Note: the PDK is modified. The flow below ran on IHP SG13G2 with a modified .lib file, in which the cells' delays, pin capacitances and power were randomly rescaled. The results are therefore not those of the original IHP SG13G2. The other PDK files (.lef, .gds, wire RC) are unchanged.

--- config.mk ---
export PLATFORM = ihp-sg13g2
export DESIGN_NAME = sdram_arbiter
export DESIGN_NICKNAME = d
export VERILOG_FILES = /design/src/rtl/sdram_arbiter.sv
export SDC_FILE = /design/constraint.sdc
export NUM_CORES = 1
export LEC_CHECK = 0
export BUFFER_PORTS_ARGS = -buffer_cell sg13g2_buf_2
export CAP_MARGIN = 10
export CORE_ASPECT_RATIO = 1.2
export CORE_MARGIN = 20
export CORE_UTILIZATION = 54
export DETAILED_ROUTE_END_ITERATION = 8
export LIB_FILES = /design/modified/sg13g2_stdcell_typ_1p20V_25C.lib
export MAX_ROUTING_LAYER = Metal4
export PLACE_DENSITY = 0.92
export SLEW_MARGIN = 30
export SYNTH_ARGS = -nofsm -noshare
export SYNTH_HDL_FRONTEND = slang
export SYNTH_SLANG_ARGS = --single-unit
--- constraint.sdc ---
create_clock -name clk_48mhz_i -period 3.8 [get_ports clk_48mhz_i]
set_input_delay 0.38 -clock clk_48mhz_i [delete_from_list [all_inputs] [get_ports clk_48mhz_i]]
set_output_delay 0.38 -clock clk_48mhz_i [all_outputs]
set_load 0.1 [all_outputs]
--- src/rtl/sdram_arbiter.sv ---
// sdram_arbiter: shares one SDRAM command port between two requesters and injects periodic refresh.
// Define SDRAM_ARB_RR_EN for round-robin P0/P1 arbitration; otherwise P0 has fixed priority.
module sdram_arbiter #(
  parameter int REFRESH_CYCLES = 374,
  parameter int TIMEOUT_CYCLES = 64
) (
  input  logic        clk_48mhz_i,
  input  logic        rst_n_i,
  input  logic        p0_req_i,
  input  logic        p0_wr_i,
  input  logic [1:0]  p0_bank_i,
  input  logic [12:0] p0_row_i,
  input  logic [8:0]  p0_col_i,
  input  logic [15:0] p0_wdata_i,
  input  logic        p1_req_i,
  input  logic        p1_wr_i,
  input  logic [1:0]  p1_bank_i,
  input  logic [12:0] p1_row_i,
  input  logic [8:0]  p1_col_i,
  input  logic [15:0] p1_wdata_i,
  output logic        p0_ack_o,
  output logic        p1_ack_o,
  output logic [15:0] rd_data_o,
  output logic [1:0]  grant_o,
  output logic [1:0]  sd_cmd_o,
  output logic [1:0]  sd_bank_o,
  output logic [12:0] sd_row_o,
  output logic [8:0]  sd_col_o,
  output logic [15:0] sd_din_o,
  input  logic        sd_status_i,
  input  logic [15:0] sd_data_read_i,
  output logic        err_timeout_o
);

  // IDLE pick winner | ISSUE drive cmd | WAIT_BUSY await busy | WAIT_DONE await ready | RESPOND ack
  typedef enum logic [2:0] {
    S_IDLE,
    S_ISSUE,
    S_WAIT_BUSY,
    S_WAIT_DONE,
    S_RESPOND
  } state_t;

  localparam logic [1:0] CMD_IDLE  = 2'd0;
  localparam logic [1:0] CMD_READ  = 2'd1;
  localparam logic [1:0] CMD_WRITE = 2'd2;
  localparam logic [1:0] CMD_REF   = 2'd3;
  localparam logic [8:0] REF_RELOAD = 9'(REFRESH_CYCLES - 1);
  localparam logic [6:0] TMO_LAST   = 7'(TIMEOUT_CYCLES - 1);

  state_t      state_q;
  logic [1:0]  cmd_q;
  logic [1:0]  grant_q;
  logic [1:0]  sd_cmd_q;
  logic [1:0]  sd_bank_q;
  logic [12:0] sd_row_q;
  logic [8:0]  sd_col_q;
  logic [15:0] sd_din_q;
  logic [15:0] rd_data_q;
  logic        p0_ack_q;
  logic        p1_ack_q;
  logic        err_q;
  logic [6:0]  tmo_q;
  logic [8:0]  ref_cnt_q;
  logic [8:0]  ref_cnt_d;
  logic        ref_pend_q;
  logic        tmo_hit;

  logic        pick_p1;
  logic        sel_wr;
  logic [1:0]  sel_bank;
  logic [12:0] sel_row;
  logic [8:0]  sel_col;
  logic [15:0] sel_din;

`ifdef SDRAM_ARB_RR_EN
  logic        rr_last_p0_q;
`endif

  always_comb begin
`ifdef SDRAM_ARB_RR_EN
    // On a tie the port that was not served last wins.
    pick_p1 = p1_req_i && (!p0_req_i || rr_last_p0_q);
`else
    pick_p1 = p1_req_i && !p0_req_i;
`endif
    sel_wr    = pick_p1 ? p1_wr_i    : p0_wr_i;
    sel_bank  = pick_p1 ? p1_bank_i  : p0_bank_i;
    sel_row   = pick_p1 ? p1_row_i   : p0_row_i;
    sel_col   = pick_p1 ? p1_col_i   : p0_col_i;
    sel_din   = pick_p1 ? p1_wdata_i : p0_wdata_i;
    ref_cnt_d = (ref_cnt_q == '0) ? REF_RELOAD : ref_cnt_q - 9'd1;
    tmo_hit   = (tmo_q == TMO_LAST);
  end

  always_ff @(posedge clk_48mhz_i or negedge rst_n_i) begin
    if (!rst_n_i) begin
      state_q    <= S_IDLE;
      cmd_q      <= CMD_IDLE;
      grant_q    <= '0;
      sd_cmd_q   <= CMD_IDLE;
      sd_bank_q  <= '0;
      sd_row_q   <= '0;
      sd_col_q   <= '0;
      sd_din_q   <= '0;
      rd_data_q  <= '0;
      p0_ack_q   <= 1'b0;
      p1_ack_q   <= 1'b0;
      err_q      <= 1'b0;
      tmo_q      <= '0;
      ref_cnt_q  <= REF_RELOAD;
      ref_pend_q <= 1'b0;
`ifdef SDRAM_ARB_RR_EN
      rr_last_p0_q <= 1'b0;
`endif
    end else begin
      ref_cnt_q <= ref_cnt_d;
      // Expiry wins over the clear so a refresh is never lost; at most one is ever pending.
      if (ref_cnt_q == '0) begin
        ref_pend_q <= 1'b1;
      end else if (state_q == S_ISSUE && cmd_q == CMD_REF) begin
        ref_pend_q <= 1'b0;
      end
      p0_ack_q <= 1'b0;
      p1_ack_q <= 1'b0;

      case (state_q)
        S_IDLE: begin
          if (sd_status_i) begin
            if (ref_pend_q) begin
              cmd_q   <= CMD_REF;
              grant_q <= '0;
              state_q <= S_ISSUE;
            end else if (p0_req_i || p1_req_i) begin
              cmd_q     <= sel_wr ? CMD_WRITE : CMD_READ;
              grant_q   <= pick_p1 ? 2'b10 : 2'b01;
              sd_bank_q <= sel_bank;
              sd_row_q  <= sel_row;
              sd_col_q  <= sel_col;
              sd_din_q  <= sel_din;
`ifdef SDRAM_ARB_RR_EN
              rr_last_p0_q <= !pick_p1;
`endif
              state_q   <= S_ISSUE;
            end
          end
        end
        S_ISSUE: begin
          sd_cmd_q <= cmd_q;
          tmo_q    <= '0;
          state_q  <= S_WAIT_BUSY;
        end
        S_WAIT_BUSY: begin
          sd_cmd_q <= CMD_IDLE;
          tmo_q    <= tmo_q + 7'd1;
          if (!sd_status_i) begin
            state_q <= S_WAIT_DONE;
          end else if (tmo_hit) begin
            err_q     <= 1'b1;
            rd_data_q <= '0;
            state_q   <= S_RESPOND;
          end
        end
        S_WAIT_DONE: begin
          tmo_q <= tmo_q + 7'd1;
          if (sd_status_i) begin
            if (cmd_q == CMD_READ) begin
              rd_data_q <= sd_data_read_i;
            end
            state_q <= S_RESPOND;
          end else if (tmo_hit) begin
            err_q     <= 1'b1;
            rd_data_q <= '0;
            state_q   <= S_RESPOND;
          end
        end
        S_RESPOND: begin
          p0_ack_q <= grant_q[0];
          p1_ack_q <= grant_q[1];
          grant_q  <= '0;
          state_q  <= S_IDLE;
        end
        default: state_q <= S_IDLE;
      endcase
    end
  end

  assign p0_ack_o      = p0_ack_q;
  assign p1_ack_o      = p1_ack_q;
  assign rd_data_o     = rd_data_q;
  assign grant_o       = grant_q;
  assign sd_cmd_o      = sd_cmd_q;
  assign sd_bank_o     = sd_bank_q;
  assign sd_row_o      = sd_row_q;
  assign sd_col_o      = sd_col_q;
  assign sd_din_o      = sd_din_q;
  assign err_timeout_o = err_q;

endmodule

--- ihp-sg13g2_excerpts/config.mk ---
# Some lines of ihp-sg13g2/config.mk
# A value set with ?= is a default, which the design's own settings replace.
export DONT_USE_CELLS += \
sg13g2_lgcp_1 \
sg13g2_sighold \
sg13g2_slgcp_1 \
sg13g2_dfrbp_2
export CORE_MARGIN ?= 17.5
export PLACE_DENSITY ?= 0.65
export MIN_ROUTING_LAYER    ?= Metal2
export MAX_ROUTING_LAYER    ?= Metal5
--- ihp-sg13g2_excerpts/tech.lef ---
# Some lines of ihp-sg13g2/lef/sg13g2_tech.lef
LAYER Metal1
  TYPE ROUTING ;
  DIRECTION HORIZONTAL ;
  PITCH 0.42 ;
  WIDTH 0.16 ;
END Metal1
LAYER Metal2
  TYPE ROUTING ;
  DIRECTION VERTICAL ;
  PITCH 0.48 ;
  WIDTH 0.20 ;
END Metal2
LAYER Metal3
  TYPE ROUTING ;
  DIRECTION HORIZONTAL ;
  PITCH 0.42 ;
  WIDTH 0.20 ;
END Metal3
LAYER Metal4
  TYPE ROUTING ;
  DIRECTION VERTICAL ;
  PITCH 0.48 ;
  WIDTH 0.20 ;
END Metal4
LAYER Metal5
  TYPE ROUTING ;
  DIRECTION HORIZONTAL ;
  PITCH 0.42 ;
  WIDTH 0.20 ;
END Metal5
# Some lines of ihp-sg13g2/lef/sg13g2_stdcell.lef
SITE CoreSite
  CLASS CORE ;
  SIZE 0.48 BY 3.78 ;
END CoreSite
--- ihp-sg13g2_excerpts/setRC.tcl ---
# Some lines of ihp-sg13g2/setRC.tcl
# kohm/um and pF/um, for estimates until the routed wires are extracted.
set_layer_rc -layer Metal2 -resistance 2.53519E-03 -capacitance 1.69121E-04
set_layer_rc -layer Metal3 -resistance 1.54329E-03 -capacitance 1.82832E-04
set_layer_rc -layer Metal4 -resistance 6.31424E-04 -capacitance 1.66454E-04
set_layer_rc -layer Metal5 -resistance 6.84051E-04 -capacitance 8.57431E-05
set_wire_rc -signal -resistance 2.07259E-03 -capacitance 1.73072E-04
set_wire_rc -clock -resistance 2.48603E-03 -capacitance 1.44812E-04
--- ihp-sg13g2_excerpts/modified/cells.lib ---
/* modified .lib: these are not the original PDK's values */
/* Excerpt of the modified library that the flow read. It holds, for a selection of cell families,
   the type with the most instances after synthesis of the first run. Some cells of the worst setup
   path after synthesis of the first run are included. Delay tables are given for some arcs of that
   path, cut to the rows and columns near its slews and loads. Where several tables fit an arc's
   edges, the slowest sets its delay; tables that set no delay on this path are left out. Further
   tables are examples, with their first few index points only. Other cells, attributes and tables
   are omitted. */
/* /design/modified/sg13g2_stdcell_typ_1p20V_25C.lib (modified) */
library (sg13g2_stdcell_typ_1p20V_25C) {
  delay_model : table_lookup;
  capacitive_load_unit (1,pf);
  leakage_power_unit : "1pW";
  time_unit : "1ns";
  voltage_unit : "1V";
  nom_voltage : 1.2;
  power_lut_template (POWER_7x7ds1) {
    variable_1 : input_transition_time;
    variable_2 : total_output_net_capacitance;
  }
  lu_table_template (TIMING_DELAY_7x7ds1) {
    variable_1 : input_net_transition;
    variable_2 : total_output_net_capacitance;
  }
  power_lut_template (passive_POWER_7x1ds1) {
    variable_1 : input_transition_time;
  }
  cell (sg13g2_a22oi_1) {
    area : 10.8486;
    cell_leakage_power : 87.485;
    pin (Y) {
      direction : "output";
      function : "!((A1*A2)+(B1*B2))";
      timing () {
        related_pin : "A1";
        timing_sense : negative_unate;
        timing_type : combinational;
        cell_rise (TIMING_DELAY_7x7ds1) {
          index_1 ("0.0186, 0.0966");
          index_2 ("0.001, 0.0234, 0.039");
          values ( \
            "0.0686756, 0.235648, 0.350191", \
            "0.104176, 0.277947, 0.392963" \
          );
        }
      }
    }
    pin (A1) {
      direction : "input";
      capacitance : 0.00229667;
    }
    pin (A2) {
      direction : "input";
      capacitance : 0.00229081;
    }
    pin (B1) {
      direction : "input";
      capacitance : 0.00224802;
    }
    pin (B2) {
      direction : "input";
      capacitance : 0.00223139;
    }
  }
  cell (sg13g2_and3_1) {
    area : 12.7008;
    cell_leakage_power : 92.3971;
    pin (X) {
      direction : "output";
      function : "(A*B*C)";
      timing () {
        related_pin : "A";
        timing_sense : positive_unate;
        timing_type : combinational;
        cell_rise (TIMING_DELAY_7x7ds1) {
          index_1 ("0.0186, 0.0966");
          index_2 ("0.001, 0.0234");
          values ( \
            "0.0827084, 0.152267", \
            "0.111964, 0.181993" \
          );
        }
      }
    }
    pin (A) {
      direction : "input";
      capacitance : 0.00205393;
    }
    pin (B) {
      direction : "input";
      capacitance : 0.00203667;
    }
    pin (C) {
      direction : "input";
      capacitance : 0.00204321;
    }
  }
  cell (sg13g2_buf_1) {
    area : 7.2576;
    pin (X) {
      direction : "output";
      function : "A";
      timing () {
        related_pin : "A";
        timing_sense : positive_unate;
        timing_type : combinational;
        cell_rise (TIMING_DELAY_7x7ds1) {
          index_1 ("0.0186, 0.0966");
          index_2 ("0.001, 0.0234");
          values ( \
            "0.052683, 0.122234", \
            "0.0879528, 0.158182" \
          );
        }
      }
    }
    pin (A) {
      direction : "input";
      capacitance : 0.00183335;
    }
  }
  cell (sg13g2_buf_2) {
    area : 9.072;
    cell_leakage_power : 185.176;
    pin (X) {
      direction : "output";
      function : "A";
      timing () {
        related_pin : "A";
        timing_sense : positive_unate;
        timing_type : combinational;
        cell_rise (TIMING_DELAY_7x7ds1) {
          index_1 ("0.0966, 0.174");
          index_2 ("0.001, 0.0468, 0.078");
          values ( \
            "0.0991189, 0.174606, 0.220946", \
            "0.124797, 0.201855, 0.248266" \
          );
        }
      }
    }
    pin (A) {
      direction : "input";
      capacitance : 0.0021216;
    }
  }
  cell (sg13g2_dfrbpq_1) {
    area : 48.9888;
    cell_leakage_power : 464.57;
    pin (Q) {
      direction : "output";
      function : "IQ";
      timing () {
        related_pin : "CLK";
        timing_sense : non_unate;
        timing_type : rising_edge;
        cell_rise (TIMING_DELAY_7x7ds1) {
          index_1 ("0.0186, 0.0966, 0.174");
          index_2 ("0.001, 0.0234, 0.039");
          values ( \
            "0.192264, 0.272514, 0.325793", \
            "0.238476, 0.319433, 0.372855", \
            "0.270049, 0.350857, 0.404265" \
          );
        }
      }
    }
    pin (CLK) {
      direction : "input";
      capacitance : 0.0026312;
      internal_power () {
        rise_power (passive_POWER_7x1ds1) {
          index_1 ("0.0186, 0.0966");
          values ( \
            "0.0134771, 0.0130058" \
          );
        }
      }
    }
    pin (D) {
      direction : "input";
      capacitance : 0.00134864;
    }
    pin (RESET_B) {
      direction : "input";
      capacitance : 0.00483233;
    }
    ff (IQ,IQN) {
      clear : "RESET_B'";
      clocked_on : "CLK";
      next_state : "D";
    }
  }
  cell (sg13g2_inv_1) {
    area : 5.4432;
    cell_leakage_power : 66.7834;
    pin (Y) {
      direction : "output";
      function : "!(A)";
      timing () {
        related_pin : "A";
        timing_sense : negative_unate;
        timing_type : combinational;
        cell_rise (TIMING_DELAY_7x7ds1) {
          index_1 ("0.0186, 0.0966");
          index_2 ("0.001, 0.0234");
          values ( \
            "0.0207703, 0.0857459", \
            "0.0402317, 0.128653" \
          );
        }
      }
    }
    pin (A) {
      direction : "input";
      capacitance : 0.00200722;
    }
  }
  cell (sg13g2_mux2_1) {
    area : 18.144;
    cell_leakage_power : 160.12;
    pin (X) {
      direction : "output";
      function : "(!S*A0)+(S*A1)";
      timing () {
        related_pin : "A0";
        timing_sense : positive_unate;
        timing_type : combinational;
        cell_fall (TIMING_DELAY_7x7ds1) {
          index_1 ("0.0186, 0.0966, 0.174");
          index_2 ("0.001, 0.0234");
          values ( \
            "0.160356, 0.283166", \
            "0.212492, 0.337102", \
            "0.25199, 0.380341" \
          );
        }
      }
      timing () {
        related_pin : "S";
        timing_sense : negative_unate;
        timing_type : combinational;
        when : "(A0 * !A1)";
        cell_fall (TIMING_DELAY_7x7ds1) {
          index_1 ("0.0186, 0.0966, 0.174");
          index_2 ("0.001, 0.0234");
          values ( \
            "0.228702, 0.337729", \
            "0.283787, 0.392695", \
            "0.318889, 0.427602" \
          );
        }
      }
      internal_power () {
        related_pin : "S";
        rise_power (POWER_7x7ds1) {
          index_1 ("0.0186, 0.0966");
          index_2 ("0.001, 0.0234, 0.039");
          values ( \
            "0.00707988, 0.00737675, 0.0073982", \
            "0.00700864, 0.00729045, 0.007336" \
          );
        }
      }
    }
    pin (A0) {
      direction : "input";
      capacitance : 0.00225225;
    }
    pin (A1) {
      direction : "input";
      capacitance : 0.00233653;
    }
    pin (S) {
      direction : "input";
      capacitance : 0.00409075;
    }
  }
  cell (sg13g2_nand2_1) {
    area : 7.2576;
    cell_leakage_power : 59.3093;
    pin (Y) {
      direction : "output";
      function : "!(A*B)";
      timing () {
        related_pin : "A";
        timing_sense : negative_unate;
        timing_type : combinational;
        cell_rise (TIMING_DELAY_7x7ds1) {
          index_1 ("0.0186, 0.0966");
          index_2 ("0.001, 0.0234, 0.039");
          values ( \
            "0.0297606, 0.113787, 0.170426", \
            "0.0572543, 0.169662, 0.228321" \
          );
        }
      }
      internal_power () {
        related_pin : "B";
        rise_power (POWER_7x7ds1) {
          index_1 ("0.0186, 0.0966, 0.174");
          index_2 ("0.001, 0.0234");
          values ( \
            "0.00241687, 0.00259967", \
            "0.00222786, 0.00243101", \
            "0.002372, 0.0023546" \
          );
        }
      }
    }
    pin (A) {
      direction : "input";
      capacitance : 0.00239532;
    }
    pin (B) {
      direction : "input";
      capacitance : 0.00247184;
    }
  }
  cell (sg13g2_nor2_1) {
    area : 7.2576;
    cell_leakage_power : 91.2159;
    pin (Y) {
      direction : "output";
      function : "!(A+B)";
    }
    pin (A) {
      direction : "input";
      capacitance : 0.00252376;
    }
    pin (B) {
      direction : "input";
      capacitance : 0.00242282;
    }
  }
  cell (sg13g2_nor2b_1) {
    area : 9.072;
    pin (Y) {
      direction : "output";
      function : "!(A+!B_N)";
      timing () {
        related_pin : "B_N";
        timing_sense : positive_unate;
        timing_type : combinational;
        cell_rise (TIMING_DELAY_7x7ds1) {
          index_1 ("0.0186, 0.0966, 0.174");
          index_2 ("0.001, 0.0234");
          values ( \
            "0.0970523, 0.274319", \
            "0.142329, 0.31993", \
            "0.171435, 0.34928" \
          );
        }
      }
    }
    pin (A) {
      direction : "input";
      capacitance : 0.00242649;
    }
    pin (B_N) {
      direction : "input";
      capacitance : 0.00188072;
    }
  }
  cell (sg13g2_o21ai_1) {
    area : 9.072;
    cell_leakage_power : 146.902;
    pin (Y) {
      direction : "output";
      function : "!((A1+A2)*B1)";
      timing () {
        related_pin : "A1";
        timing_sense : negative_unate;
        timing_type : combinational;
        cell_rise (TIMING_DELAY_7x7ds1) {
          index_1 ("0.0186, 0.0966");
          index_2 ("0.001, 0.0234");
          values ( \
            "0.0962518, 0.322023", \
            "0.137302, 0.368686" \
          );
        }
      }
    }
    pin (A1) {
      direction : "input";
      capacitance : 0.00236009;
    }
    pin (A2) {
      direction : "input";
      capacitance : 0.00233842;
    }
    pin (B1) {
      direction : "input";
      capacitance : 0.00224674;
    }
  }
  cell (sg13g2_or2_1) {
    area : 9.072;
    cell_leakage_power : 97.6607;
    pin (X) {
      direction : "output";
      function : "(A+B)";
      timing () {
        related_pin : "A";
        timing_sense : positive_unate;
        timing_type : combinational;
        cell_rise (TIMING_DELAY_7x7ds1) {
          index_1 ("0.0186, 0.0966");
          index_2 ("0.001, 0.0234, 0.039");
          values ( \
            "0.0682037, 0.148033, 0.200587", \
            "0.113172, 0.193634, 0.246252" \
          );
        }
      }
    }
    pin (A) {
      direction : "input";
      capacitance : 0.00182687;
    }
    pin (B) {
      direction : "input";
      capacitance : 0.00169987;
    }
  }
  cell (sg13g2_xnor2_1) {
    area : 14.5152;
    cell_leakage_power : 223.982;
    pin (Y) {
      direction : "output";
      function : "!(A^B)";
      timing () {
        related_pin : "A";
        timing_sense : non_unate;
        timing_type : combinational;
        cell_rise (TIMING_DELAY_7x7ds1) {
          index_1 ("0.0186, 0.0966, 0.174");
          index_2 ("0.001, 0.0234, 0.039");
          values ( \
            "0.0592917, 0.203192, 0.301218", \
            "0.0893122, 0.238255, 0.336678", \
            "0.107961, 0.26854, 0.367813" \
          );
        }
      }
    }
    pin (A) {
      direction : "input";
      capacitance : 0.00567801;
    }
    pin (B) {
      direction : "input";
      capacitance : 0.00513919;
    }
  }
}
The following results are with the modified .lib, not the original.
---- The excerpt's cells in the synthesized netlist of the first run ----
instances and area
  cell              number  total area (µm²)
  mux2_1            87      1578.5
  dfrbpq_1          85      4164.0
  nand2_1           45      326.6
  o21ai_1           23      208.7
  nor2_1            14      101.6
  buf_2             10      90.7
  inv_1             10      54.4
  a22oi_1           6       65.1
  buf_1             6       43.5
  xnor2_1           5       72.6
  or2_1             5       45.4
  and3_1            3       38.1
  nor2b_1           2       18.1
  other types (17)  42      515.3
  total             343     7322.7

---- Cell delays on the worst setup path before layout of the first run ----
No wires, ideal clock.
start of the path
  path kind ............................... input-to-reg
  arrival at the input port ............... 0.3800 ns
arc by arc
  cell     timing arc  transitions   input transition (ns)  fanout  load capacitance (pF)  cell delay (ns)
  nor2b_1  B_N to Y    rise to rise  0.0000                 1       0.0019                 0.0930
  buf_1    A to X      rise to rise  0.0467                 7       0.0210                 0.1277
  buf_2    A to X      rise to rise  0.1001                 10      0.0413                 0.1667
  mux2_1   S to X      rise to fall  0.0999                 1       0.0022                 0.2912
  mux2_1   A0 to X     fall to fall  0.0538                 1       0.0014                 0.1858
at the end point
  data arrival time ....................... 1.2445 ns
  data required time ...................... 3.6304 ns
  setup slack ............................. 2.3859 ns

The following results are with the modified .lib, not the original.
==> results of run 1 <==
## Yosys cell counts
master / number / area [sq um]
nand2_1: 45 / 326.6
nor2_1: 14 / 101.6
xnor2_1: 5 / 72.58
o21ai_1: 23 / 208.7
nor3_2: 2 / 32.66
nand2b_1: 4 / 36.29
and2_1: 2 / 18.14
buf_4: 1 / 14.52
nor2_2: 1 / 10.89
nor2b_2: 1 / 12.70
and2_2: 1 / 10.89
dfrbpq_1: 85 / 4164
nand4_1: 3 / 32.66
mux2_2: 2 / 39.92
or3_1: 3 / 38.10
buf_1: 6 / 43.55
mux2_1: 87 / 1579
a21o_1: 5 / 63.50
nor3_1: 3 / 27.22
nor2b_1: 2 / 18.14
buf_8: 2 / 47.17
inv_1: 10 / 54.43
xor2_1: 2 / 29.03
a21oi_1: 2 / 18.14
nand3_1: 5 / 45.36
or2_1: 5 / 45.36
nand3b_1: 3 / 38.10
buf_2: 10 / 90.72
a22oi_1: 6 / 65.09
and3_1: 3 / 38.10
## final timing paths
check	end	cells after the start
setup / recovery	sd_din_o[5]	8
hold / removal	rd_data_o[3]	3
setup reg to reg	sd_din_o[5]	8
hold reg to reg	ref_cnt_q[0]	1
max in group asynchronous	rd_data_o[10]	6
min in group asynchronous	rd_data_o[5]	1
## power breakdown
| part | total (mW) | internal [mW] | switching [mW] |
|---|---|---|---|
| Combinational | 1.66 | 0.402 | 1.26 |
| Sequential | 2.16 | 2.04 | 0.121 |
| Clock | 0.679 | 0.461 | 0.218 |
## per-stage QoR
stage / power, mW / setup WS (ns) / hold WS [ns] / util
after floorplan: 3.453 / 2.386 / 0.2887 / -
after global routing: 4.645 / 1.645 / 0.2267 / 0.7145
final: 4.504 / 1.830 / 0.2524 / 0.7145
after detailed placement: 3.848 / 1.638 / 0.3153 / 0.6728
after global placement: 3.808 / 1.727 / 0.3012 / 0.6728
after CTS: 4.525 / 1.842 / 0.2374 / 0.7145
## cells in the final DEF, fill, tap and decap left out, drive strengths merged
cell    netlist  routed
and3          3       3
or3           3       3
inv          10      10
nor2b         3       3
buf          19     231
o21ai        23      23
a21o          5       5
nand3b        3       3
nand4         3       3
or2           5       5
and2          3       3
nand2        45      45
nand2b        4       4
xnor2         5       5
nor3          5       5
xor2          2       2
nand3         5       5
dfrbpq       85      85
mux2         89      89
a22oi         6       6
a21oi         2       2
nor2         15      15
## flip-flops by register name, indices dropped and copies added, names as in the netlist, 3 cells and up
register   cells
rd_data_o     16
state_q        3
sd_row_o      13
sd_col_o       9
tmo_q          7
ref_cnt_q      9
sd_din_o      16
## worst max-delay path: stages (launching register included)
cell      delay (ns)
dfrbpq_1        0.30
nor2_2          0.15
nand4_1         0.09
buf_1           0.15
buf_1           0.20
buf_1           0.18
buf_1           0.17
buf_1           0.22
mux2_1          0.34
## metal layers
layer   vias to the layer above  GRT usage  part of all wire
Metal1                     1669          -                 -
Metal2                     1468     0.2409              0.58
Metal3                       33     0.1279              0.40
Metal4                        0          0             0.013
Metal5                        -          -                 0
## final cells by class
type                            instances  share of cell area
Clock buffer                           28             0.05834
Inverter                               10            0.005757
Multi-Input combinational cell        229              0.3076
Sequential cell                        85              0.4404
Timing Repair Buffer                  203              0.1879
## cell families (layout without fill, tap and decap cells)
group                  after synthesis  in the layout
multiplexers                        89             89
AO/OA/AOI/OAI                       36             36
XOR/XNOR                             7              7
buffers and inverters               29            241
AND/OR/NAND/NOR                     97             97
flip-flops                          85             85
==> flow_summary_export.csv, run 1 <==
group,metric,value,unit
placed_design,dp_cells,527,
worst_setup_path,crit_start,"state_q[0]",
timing,drv_slew,0,
status,violations,"max-fanout violations",
clock_network,cts_hold_buf,0,
synthesis,synth.mux.area_fraction,0.2210,
placed_design,port-buffer-count,165,
timing,finalHoldViolCount,0,
synthesis,yosys.area_share.xor_xnor,0.01388,
timing,tns,0,ns
clock_network,cts_resized,0,
clock_network,path_clk_slew,0.04,ns
clock_network,cts_buffer_depth,2,
synthesis,synth-simple-area-share,0.1137,
finish,final_net_count,649,
placed_design,place_area,8903,sq um
flow_run,max_cap_viol_count,0,
finish,final_cell_count_no_fill,555,
finish,nFillCells,565,
global_routing,grt_pass1_vias,3486,
die,start_util,0.5534,
synthesis,netlist-cell-type-count,30,
finish,seq_area,4164,sq um
power,vdd_drop_max,4.882,mV
timing,final_period_minus_worst_setup_slack,1.970,ns
routing,drcViolationCount,0,
status,outcome,"finished with violations",
worst_setup_path,regToRegSetupSlack,1.83,ns
synthesis,yosysSeqAreaShare,0.5686,
power,cellLeakagePower,328.4,nW
timing,slew_headroom,0.8664,
worst_setup_path,crit_path_end_kind,"register",
global_routing,grt_pass1_wl,24380,um
finish,drive_gt1_frac,0.3640,
synthesis,synth_seq_cells,85,
die,die_y,167.6,um
worst_setup_path,required,3.97,ns
clock_network,clock_latency,0.33,ns
timing,setup_viol,0,
die,rows,33,
synthesis,syn_nets,446,
die,coreArea,13230,sq um
global_routing,grt_usage,0.1234,
timing,worstMarginPinSlew,0.3349,ns
die,die_area,24520,sq um
worst_setup_path,path_max_fanout,7,
routing,dr_wl_metal4,209,um
finish,multiInputGateArea,2908,sq um
synthesis,syn_area,7323,sq um
synthesis,synth_comb_area_leader,"multiplexers",
worst_setup_path,path_class,"register to register",
worst_hold_path,hp-class,"primary input to register",
routing,postRouteAntennaNets,0,
global_routing,antenna_found_initial,0,
synthesis,postSynthCellCount,343,
clock_network,cts_root_buf,"buf_4",
routing,firstDrtPassIters,4,
routing,drt_first_iter_violations,103,
timing,rsz0062_at_grt,"false",
clock_network,cts_tree,"done",
worst_setup_path,crit_arrival,2.14,ns
timing,max_freq,0.5077,GHz
global_routing,grt_max_degree,17,
routing,vias,3170,
timing,period_share,0.5184,
die,tap_cells,0,
timing,skew,0.007070,ns
placed_design,gp_congestion,0.7669,
routing,wire_per_inst,28.28,um
routing,via_per_inst,5.712,
worst_setup_path,reg2reg_from,"state_q[0]",
clock_network,cts_sinks,85,
clock_network,postCtsSetupBuffers,0,
placed_design,dp_hpwl,12960,um
timing,fanout_violations,1,
synthesis,synth_compound_area_frac,0.04853,
finish,antennaDiodeCount,0,
finish,area_growth,29.11,%
routing,drt-metal2-wl,9152,um
synthesis,syn_avg_cell_area,21.35,sq um
routing,wl,15690,um
die,num_io_pins,166,
die,die_x,146.3,um
worst_hold_path,worstHoldStart,"sd_data_read_i[3]",
clock_network,cts.htree.levels,4,
finish,finish.instance_area,9455,sq um
clock_network,cts_buffers,17,
global_routing,grt_overflow,0,
synthesis,yosysWarnings,1,
routing,wl_metal3,6331,um
power,p_per_area,476.4,nW/um^2
worst_setup_path,start_kind,"register",
Note: power is estimated with default switching activity, not from simulation.
==> inputs of run 2 (changes only) <==
--- a/config.mk
+++ b/config.mk
@@ -9,11 +9,11 @@
 export CAP_MARGIN = 10
 export CORE_ASPECT_RATIO = 1.2
 export CORE_MARGIN = 20
-export CORE_UTILIZATION = 54
+export CORE_UTILIZATION = 46
 export DETAILED_ROUTE_END_ITERATION = 8
 export LIB_FILES = /design/modified/sg13g2_stdcell_typ_1p20V_25C.lib
 export MAX_ROUTING_LAYER = Metal4
-export PLACE_DENSITY = 0.92
+export PLACE_DENSITY = 0.84
 export SLEW_MARGIN = 30
 export SYNTH_ARGS = -nofsm -noshare
 export SYNTH_HDL_FRONTEND = slang
==> constraint.sdc (replaced) <==
create_clock -name clk_48mhz_i -period 1.7 [get_ports clk_48mhz_i]
set_input_delay 0.17 -clock clk_48mhz_i [delete_from_list [all_inputs] [get_ports clk_48mhz_i]]
set_output_delay 0.17 -clock clk_48mhz_i [all_outputs]
set_load 0.1 [all_outputs]
The following results are with the modified .lib, not the original.
==> run 2 against run 1 <==
Effect of this change:
- the run still ends with max-fanout violations unresolved
- worst setup slack worse by 1.6 ns
- combinational power up 130%
- critical path depth down 2
- via count down 0.98%
- design area up 0.63%
- die area up 13%
- maximum frequency up 33%
- largest power group unchanged
==> flow_summary_export.csv, run 2 (synthesis gave the netlist of run 1 again) <==
group,metric,value,unit
worst_setup_path,crit_path_end_kind,"register",
routing,wl,15430,um
timing,drv_slew,0,
worst_hold_path,holdPathStages,3,
clock_network,cts_resized,0,
worst_setup_path,reg2reg_from,"ref_pend_q",
worst_hold_path,hp-class,"primary input to register",
global_routing,antenna_found_initial,0,
timing,tns,0,ns
die,rows,35,
worst_setup_path,path_class,"register to register",
die,die_area,27660,sq um
routing,vias,3139,
clock_network,cts_sinks,85,
global_routing,grt_usage,0.1065,
finish,area_growth,29.93,%
routing,wire_per_inst,27.50,um
worst_setup_path,crit_arrival,1.65,ns
timing,fanout_violations,1,
clock_network,path_clk_slew,0.04,ns
clock_network,cts_tree,"done",
die,die_y,178.2,um
routing,routed.top_layer,"Metal4",
worst_setup_path,required,1.87,ns
finish,layout_common_cells,"buf_2 (176), mux2_1 (87), dfrbpq_1 (85), nand2_1 (45), buf_1 (33)",
worst_hold_path,holdPathEnd,"rd_data_o[8]",
worst_setup_path,regToRegSetupSlack,0.22,ns
timing,period_share,0.8685,
routing,via_per_inst,5.595,
timing,setup_viol,0,
finish,layout_commonest_cell,"buf_2",
global_routing,grt_pass1_vias,3417,
timing,skew,0.003122,ns
die,coreArea,15180,sq um
die,start_util,0.4825,
worst_setup_path,reg2reg_depth,6,
routing,dr_wl_metal4,191,um
placed_design,dp_hpwl,12810,um
routing,drcViolationCount,0,
flow_run,max_cap_viol_count,0,
global_routing,grt_pass1_wl,23320,um
routing,firstDrtPassIters,6,
worst_setup_path,path_max_fanout,8,
finish,antennaDiodeCount,0,
die,tap_cells,0,
power,p_per_area,1058,nW/um^2
die,num_io_pins,166,
finish,final_net_count,655,
power,vdd_drop_max,9.080,mV
timing,max_freq,0.6773,GHz
power,cellLeakagePower,449.9,nW
global_routing,grt_max_degree,17,
finish,nFillCells,778,
clock_network,cts_buffer_depth,2,
routing,postRouteAntennaNets,0,
timing,timing.hold.ws,0.04109,ns
status,outcome,"finished with violations",
routing,drt-metal2-wl,8696,um
worst_setup_path,rr_endpoint,"sd_din_o[10]",
routing,drt_first_iter_violations,127,
timing,rsz0062_at_grt,"false",
worst_setup_path,start_kind,"register",
finish,multiInputGateArea,2908,sq um
routing,wl_metal3,6538,um
finish,drive_gt1_frac,0.3761,
global_routing,grt_overflow,0,
status,violations,"max-fanout violations",
timing,worstMarginPinSlew,0.2500,ns
placed_design,port-buffer-count,165,
clock_network,cts_buffers,17,
clock_network,clock_latency,0.32,ns
finish,seq_area,4164,sq um
timing,final_period_minus_worst_setup_slack,1.476,ns
die,die_x,155.2,um
timing,slew_headroom,0.9003,
placed_design,gp_congestion,0.7561,
clock_network,cts_root_buf,"buf_4",
clock_network,cts.htree.levels,4,
power,fin_total_pwr,10.07,mW
timing,finalHoldViolCount,0,
worst_hold_path,worstHoldStart,"sd_data_read_i[8]",
## run 2: where the power goes
part	internal, mW	switching, mW	total [mW]
combinational	0.911	2.83	3.74
clock	1.03	0.488	1.52
sequential	4.57	0.242	4.81
total	6.51	3.56	10.1
## run 2: cell type report
| cell class | count | share of cell area |
|---|---|---|
| Clock buffer | 28 | 0.05797 |
| Inverter | 10 | 0.005721 |
| Multi-Input combinational cell | 229 | 0.3057 |
| Sequential cell | 85 | 0.4376 |
| Timing Repair Buffer | 209 | 0.1930 |
## run 2: how the worst max path moves through the flow
stage               start       endpoint  slack [ns]  depth (start not counted)
2_1_floorplan    tmo_q[0]  rd_data_o[10]        0.45                          6
3_3_place_gp     tmo_q[1]  rd_data_o[15]        0.21                          5
3_5_place_dp     p1_req_i    sd_row_o[0]        0.15                          6
4_1_cts          tmo_q[1]  rd_data_o[15]        0.12                          5
5_1_grt        state_q[0]  rd_data_o[12]        0.08                          6
6_report       ref_pend_q   sd_din_o[10]        0.22                          6
## run 2: critical path, stage by stage (launching register included)
cell	delay (ns)
dfrbpq_1	0.26
nor2_1	0.14
nand4_1	0.18
buf_2	0.17
buf_2	0.15
buf_2	0.16
mux2_1	0.26
## run 2: repair_timing
action	4_1_cts	5_1_grt
setup buffers	0	3
hold buffers	0	0
endpoints found under the setup margin	0	7
## run 2: layer usage
layer | vias to the layer above | global-route usage
Metal5 | - | -
Metal4 | 0 | 0.001176
Metal3 | 32 | 0.1171
Metal2 | 1428 | 0.1978
Metal1 | 1679 | -
## run 2: metrics by stage
| step | setup slack, ns | utilization | std cells | cell area [sq um] |
|---|---|---|---|---|
| 2_1_floorplan | 0.4508 | - | 343 | 7323 |
| 3_3_place_gp | 0.2087 | 0.5890 | 530 | 8940 |
| 3_5_place_dp | 0.1489 | 0.5890 | 530 | 8940 |
| 4_1_cts | 0.1151 | 0.6253 | 558 | 9491 |
| 5_1_grt | 0.07997 | 0.6269 | 561 | 9515 |
| 6_report | 0.2236 | 0.6269 | 561 | 9515 |
==> inputs of run 3 (changes only) <==
--- a/config.mk
+++ b/config.mk
@@ -12,8 +12,8 @@
 export CORE_UTILIZATION = 46
 export DETAILED_ROUTE_END_ITERATION = 8
 export LIB_FILES = /design/modified/sg13g2_stdcell_typ_1p20V_25C.lib
-export MAX_ROUTING_LAYER = Metal4
 export PLACE_DENSITY = 0.84
+export REMOVE_ABC_BUFFERS = 1
 export SLEW_MARGIN = 30
 export SYNTH_ARGS = -nofsm -noshare
 export SYNTH_HDL_FRONTEND = slang
The following results are with the modified .lib, not the original.
==> run 3 against run 2 <==
Effect of this change:
- the run still ends with max-fanout violations unresolved
- maximum frequency down 2.5%
- critical endpoint is now rd_data_o[12]
- sequential power about the same
- first-iteration DRC count up 11%
- clock-buffer cell count unchanged
- sequential cell count unchanged
- register-to-register slack worse by 0.04 ns
==> flow_summary_export.csv, run 3 (synthesis gave the netlist of run 1 again) <==
group,metric,value,unit
placed_design,port-buffer-count,165,
worst_hold_path,hp-class,"primary input to register",
timing,worstMarginPinSlew,0.2722,ns
die,die_area,27660,sq um
worst_setup_path,path_class,"register to register",
timing,drv_slew,0,
timing,tns,0,ns
finish,drive_gt1_frac,0.3612,
timing,period_share,0.8904,
global_routing,grt_max_degree,17,
routing,drcViolationCount,0,
worst_setup_path,cp_top_family,"simple AND/OR/NAND/NOR gates",
global_routing,grt_pass1_wl,24080,um
routing,vias,3188,
worst_setup_path,critPathBufInv,2,
global_routing,grt_usage,0.07940,
routing,wire_per_inst,29.05,um
finish,utilization,0.6264,
clock_network,cts.htree.levels,4,
die,rows,35,
routing,drt_first_iter_violations,141,
routing,postRouteAntennaNets,0,
global_routing,grt_overflow,0,
timing,finalHoldViolCount,0,
timing,rsz0062_at_grt,"false",
timing,fanout_violations,1,
die,die_x,155.2,um
timing,final_period_minus_worst_setup_slack,1.514,ns
worst_setup_path,crit_path_end_kind,"register",
finish,area_growth,29.83,%
clock_network,cts_buffer_depth,2,
clock_network,cts_buffers,17,
worst_setup_path,worstPathCellList,"buf_1 > nand2b_1 > nor3_2 > buf_1 > o21ai_1",
clock_network,cts_hold_buf,0,
worst_setup_path,regToRegSetupSlack,0.19,ns
routing,wl_metal3,7486,um
placed_design,dp_hpwl,13670,um
flow_run,max_cap_viol_count,0,
worst_setup_path,slowest_stage,"dfrbpq_1",
clock_network,cts_tree,"done",
worst_setup_path,cp_common_cell,"buf_1",
die,coreArea,15180,sq um
timing,skew,0.005093,ns
global_routing,grt_pass1_vias,3481,
power,vdd_drop_max,18.69,mV
power,cellLeakagePower,459.4,nW
power,p_per_area,1062,nW/um^2
placed_design,gp_congestion,0.6090,
worst_setup_path,reg2reg_from,"state_q[1]",
timing,max_freq,0.6607,GHz
finish,final_net_count,656,
clock_network,postCtsSetupBuffers,0,
placed_design,place_ws,0.1851,ns
worst_setup_path,required,1.86,ns
clock_network,path_clk_slew,0.04,ns
worst_setup_path,crit_start,"state_q[1]",
finish,antennaDiodeCount,0,
timing,setup_viol,0,
finish,finish.instance_area,9507,sq um
clock_network,cts_resized,0,
routing,dr_wl_metal4,133,um
finish,layout_common_cells,"buf_2 (168), mux2_1 (87), dfrbpq_1 (85), nand2_1 (45), buf_1 (42)",
timing,slew_headroom,0.8914,
routing,routed.top_layer,"Metal4",
finish,layout_commonest_cell,"buf_2",
timing,timing.hold.ws,0.04325,ns
global_routing,antenna_found_initial,0,
routing,drt-metal2-wl,8704,um
clock_network,cts_sinks,85,
worst_setup_path,critPathMaxStageDelay,0.28,ns
routing,wl,16320,um
die,tap_cells,0,
worst_setup_path,path_max_fanout,8,
worst_setup_path,start_kind,"register",
die,die_y,178.2,um
die,start_util,0.4825,
worst_hold_path,worstHoldStart,"sd_data_read_i[5]",
clock_network,clock_latency,0.33,ns
status,violations,"max-fanout violations",
die,num_io_pins,166,
timing,fin_ws,0.1864,ns
status,outcome,"finished with violations",
routing,via_per_inst,5.673,
clock_network,cts_root_buf,"buf_4",
routing,firstDrtPassIters,4,
placed_design,place_area,8956,sq um
worst_setup_path,crit_arrival,1.68,ns
[run 3: cell count changes in the layout (fill, tap and decap cells not counted), sizes merged]
cell  change
buf       +1
[run 3: where the power goes]
part	internal (mW)	total, mW	switching (mW)
Combinational	0.908	3.76	2.85
Clock	1.03	1.51	0.476
Sequential	4.57	4.83	0.265
[run 3: worst paths after layout]
kind,to,cells after the start
max,rd_data_o[12],5
min,rd_data_o[5],3
max reg2reg,rd_data_o[12],5
min reg2reg,ref_cnt_q[0],1
max in group asynchronous,sd_cmd_o[1],3
min in group asynchronous,sd_din_o[13],1
[run 3: area by class of cell]
cell class / instances / area [sq um]
Fill cell: 745 / 5670
Sequential cell: 85 / 4164
Clock buffer: 28 / 551.6
Inverter: 10 / 54.43
Multi-Input combinational cell: 229 / 2908
Timing Repair Buffer: 210 / 1829
[run 3: layer usage]
layer,vias to the layer above,track usage
Metal2,1478,0.1943
Metal5,-,0
Metal4,0,0.0005041
Metal3,30,0.1305
Metal1,1680,-
[run 3: worst min-delay path, delay by kind of cell]
kind	cells	cell delay (ns)
buf+inv	1	0.06
simple gates	1	0.04
compound gates	1	0.06
[run 3: stage by stage]
| step | total power [mW] | instances |
|---|---|---|
| after floorplan | 7.735 | 324 |
| after global placement | 8.554 | 534 |
| after detailed placement | 8.637 | 534 |
| after CTS | 10.14 | 562 |
| after global routing | 10.40 | 562 |
| final | 10.09 | 562 |
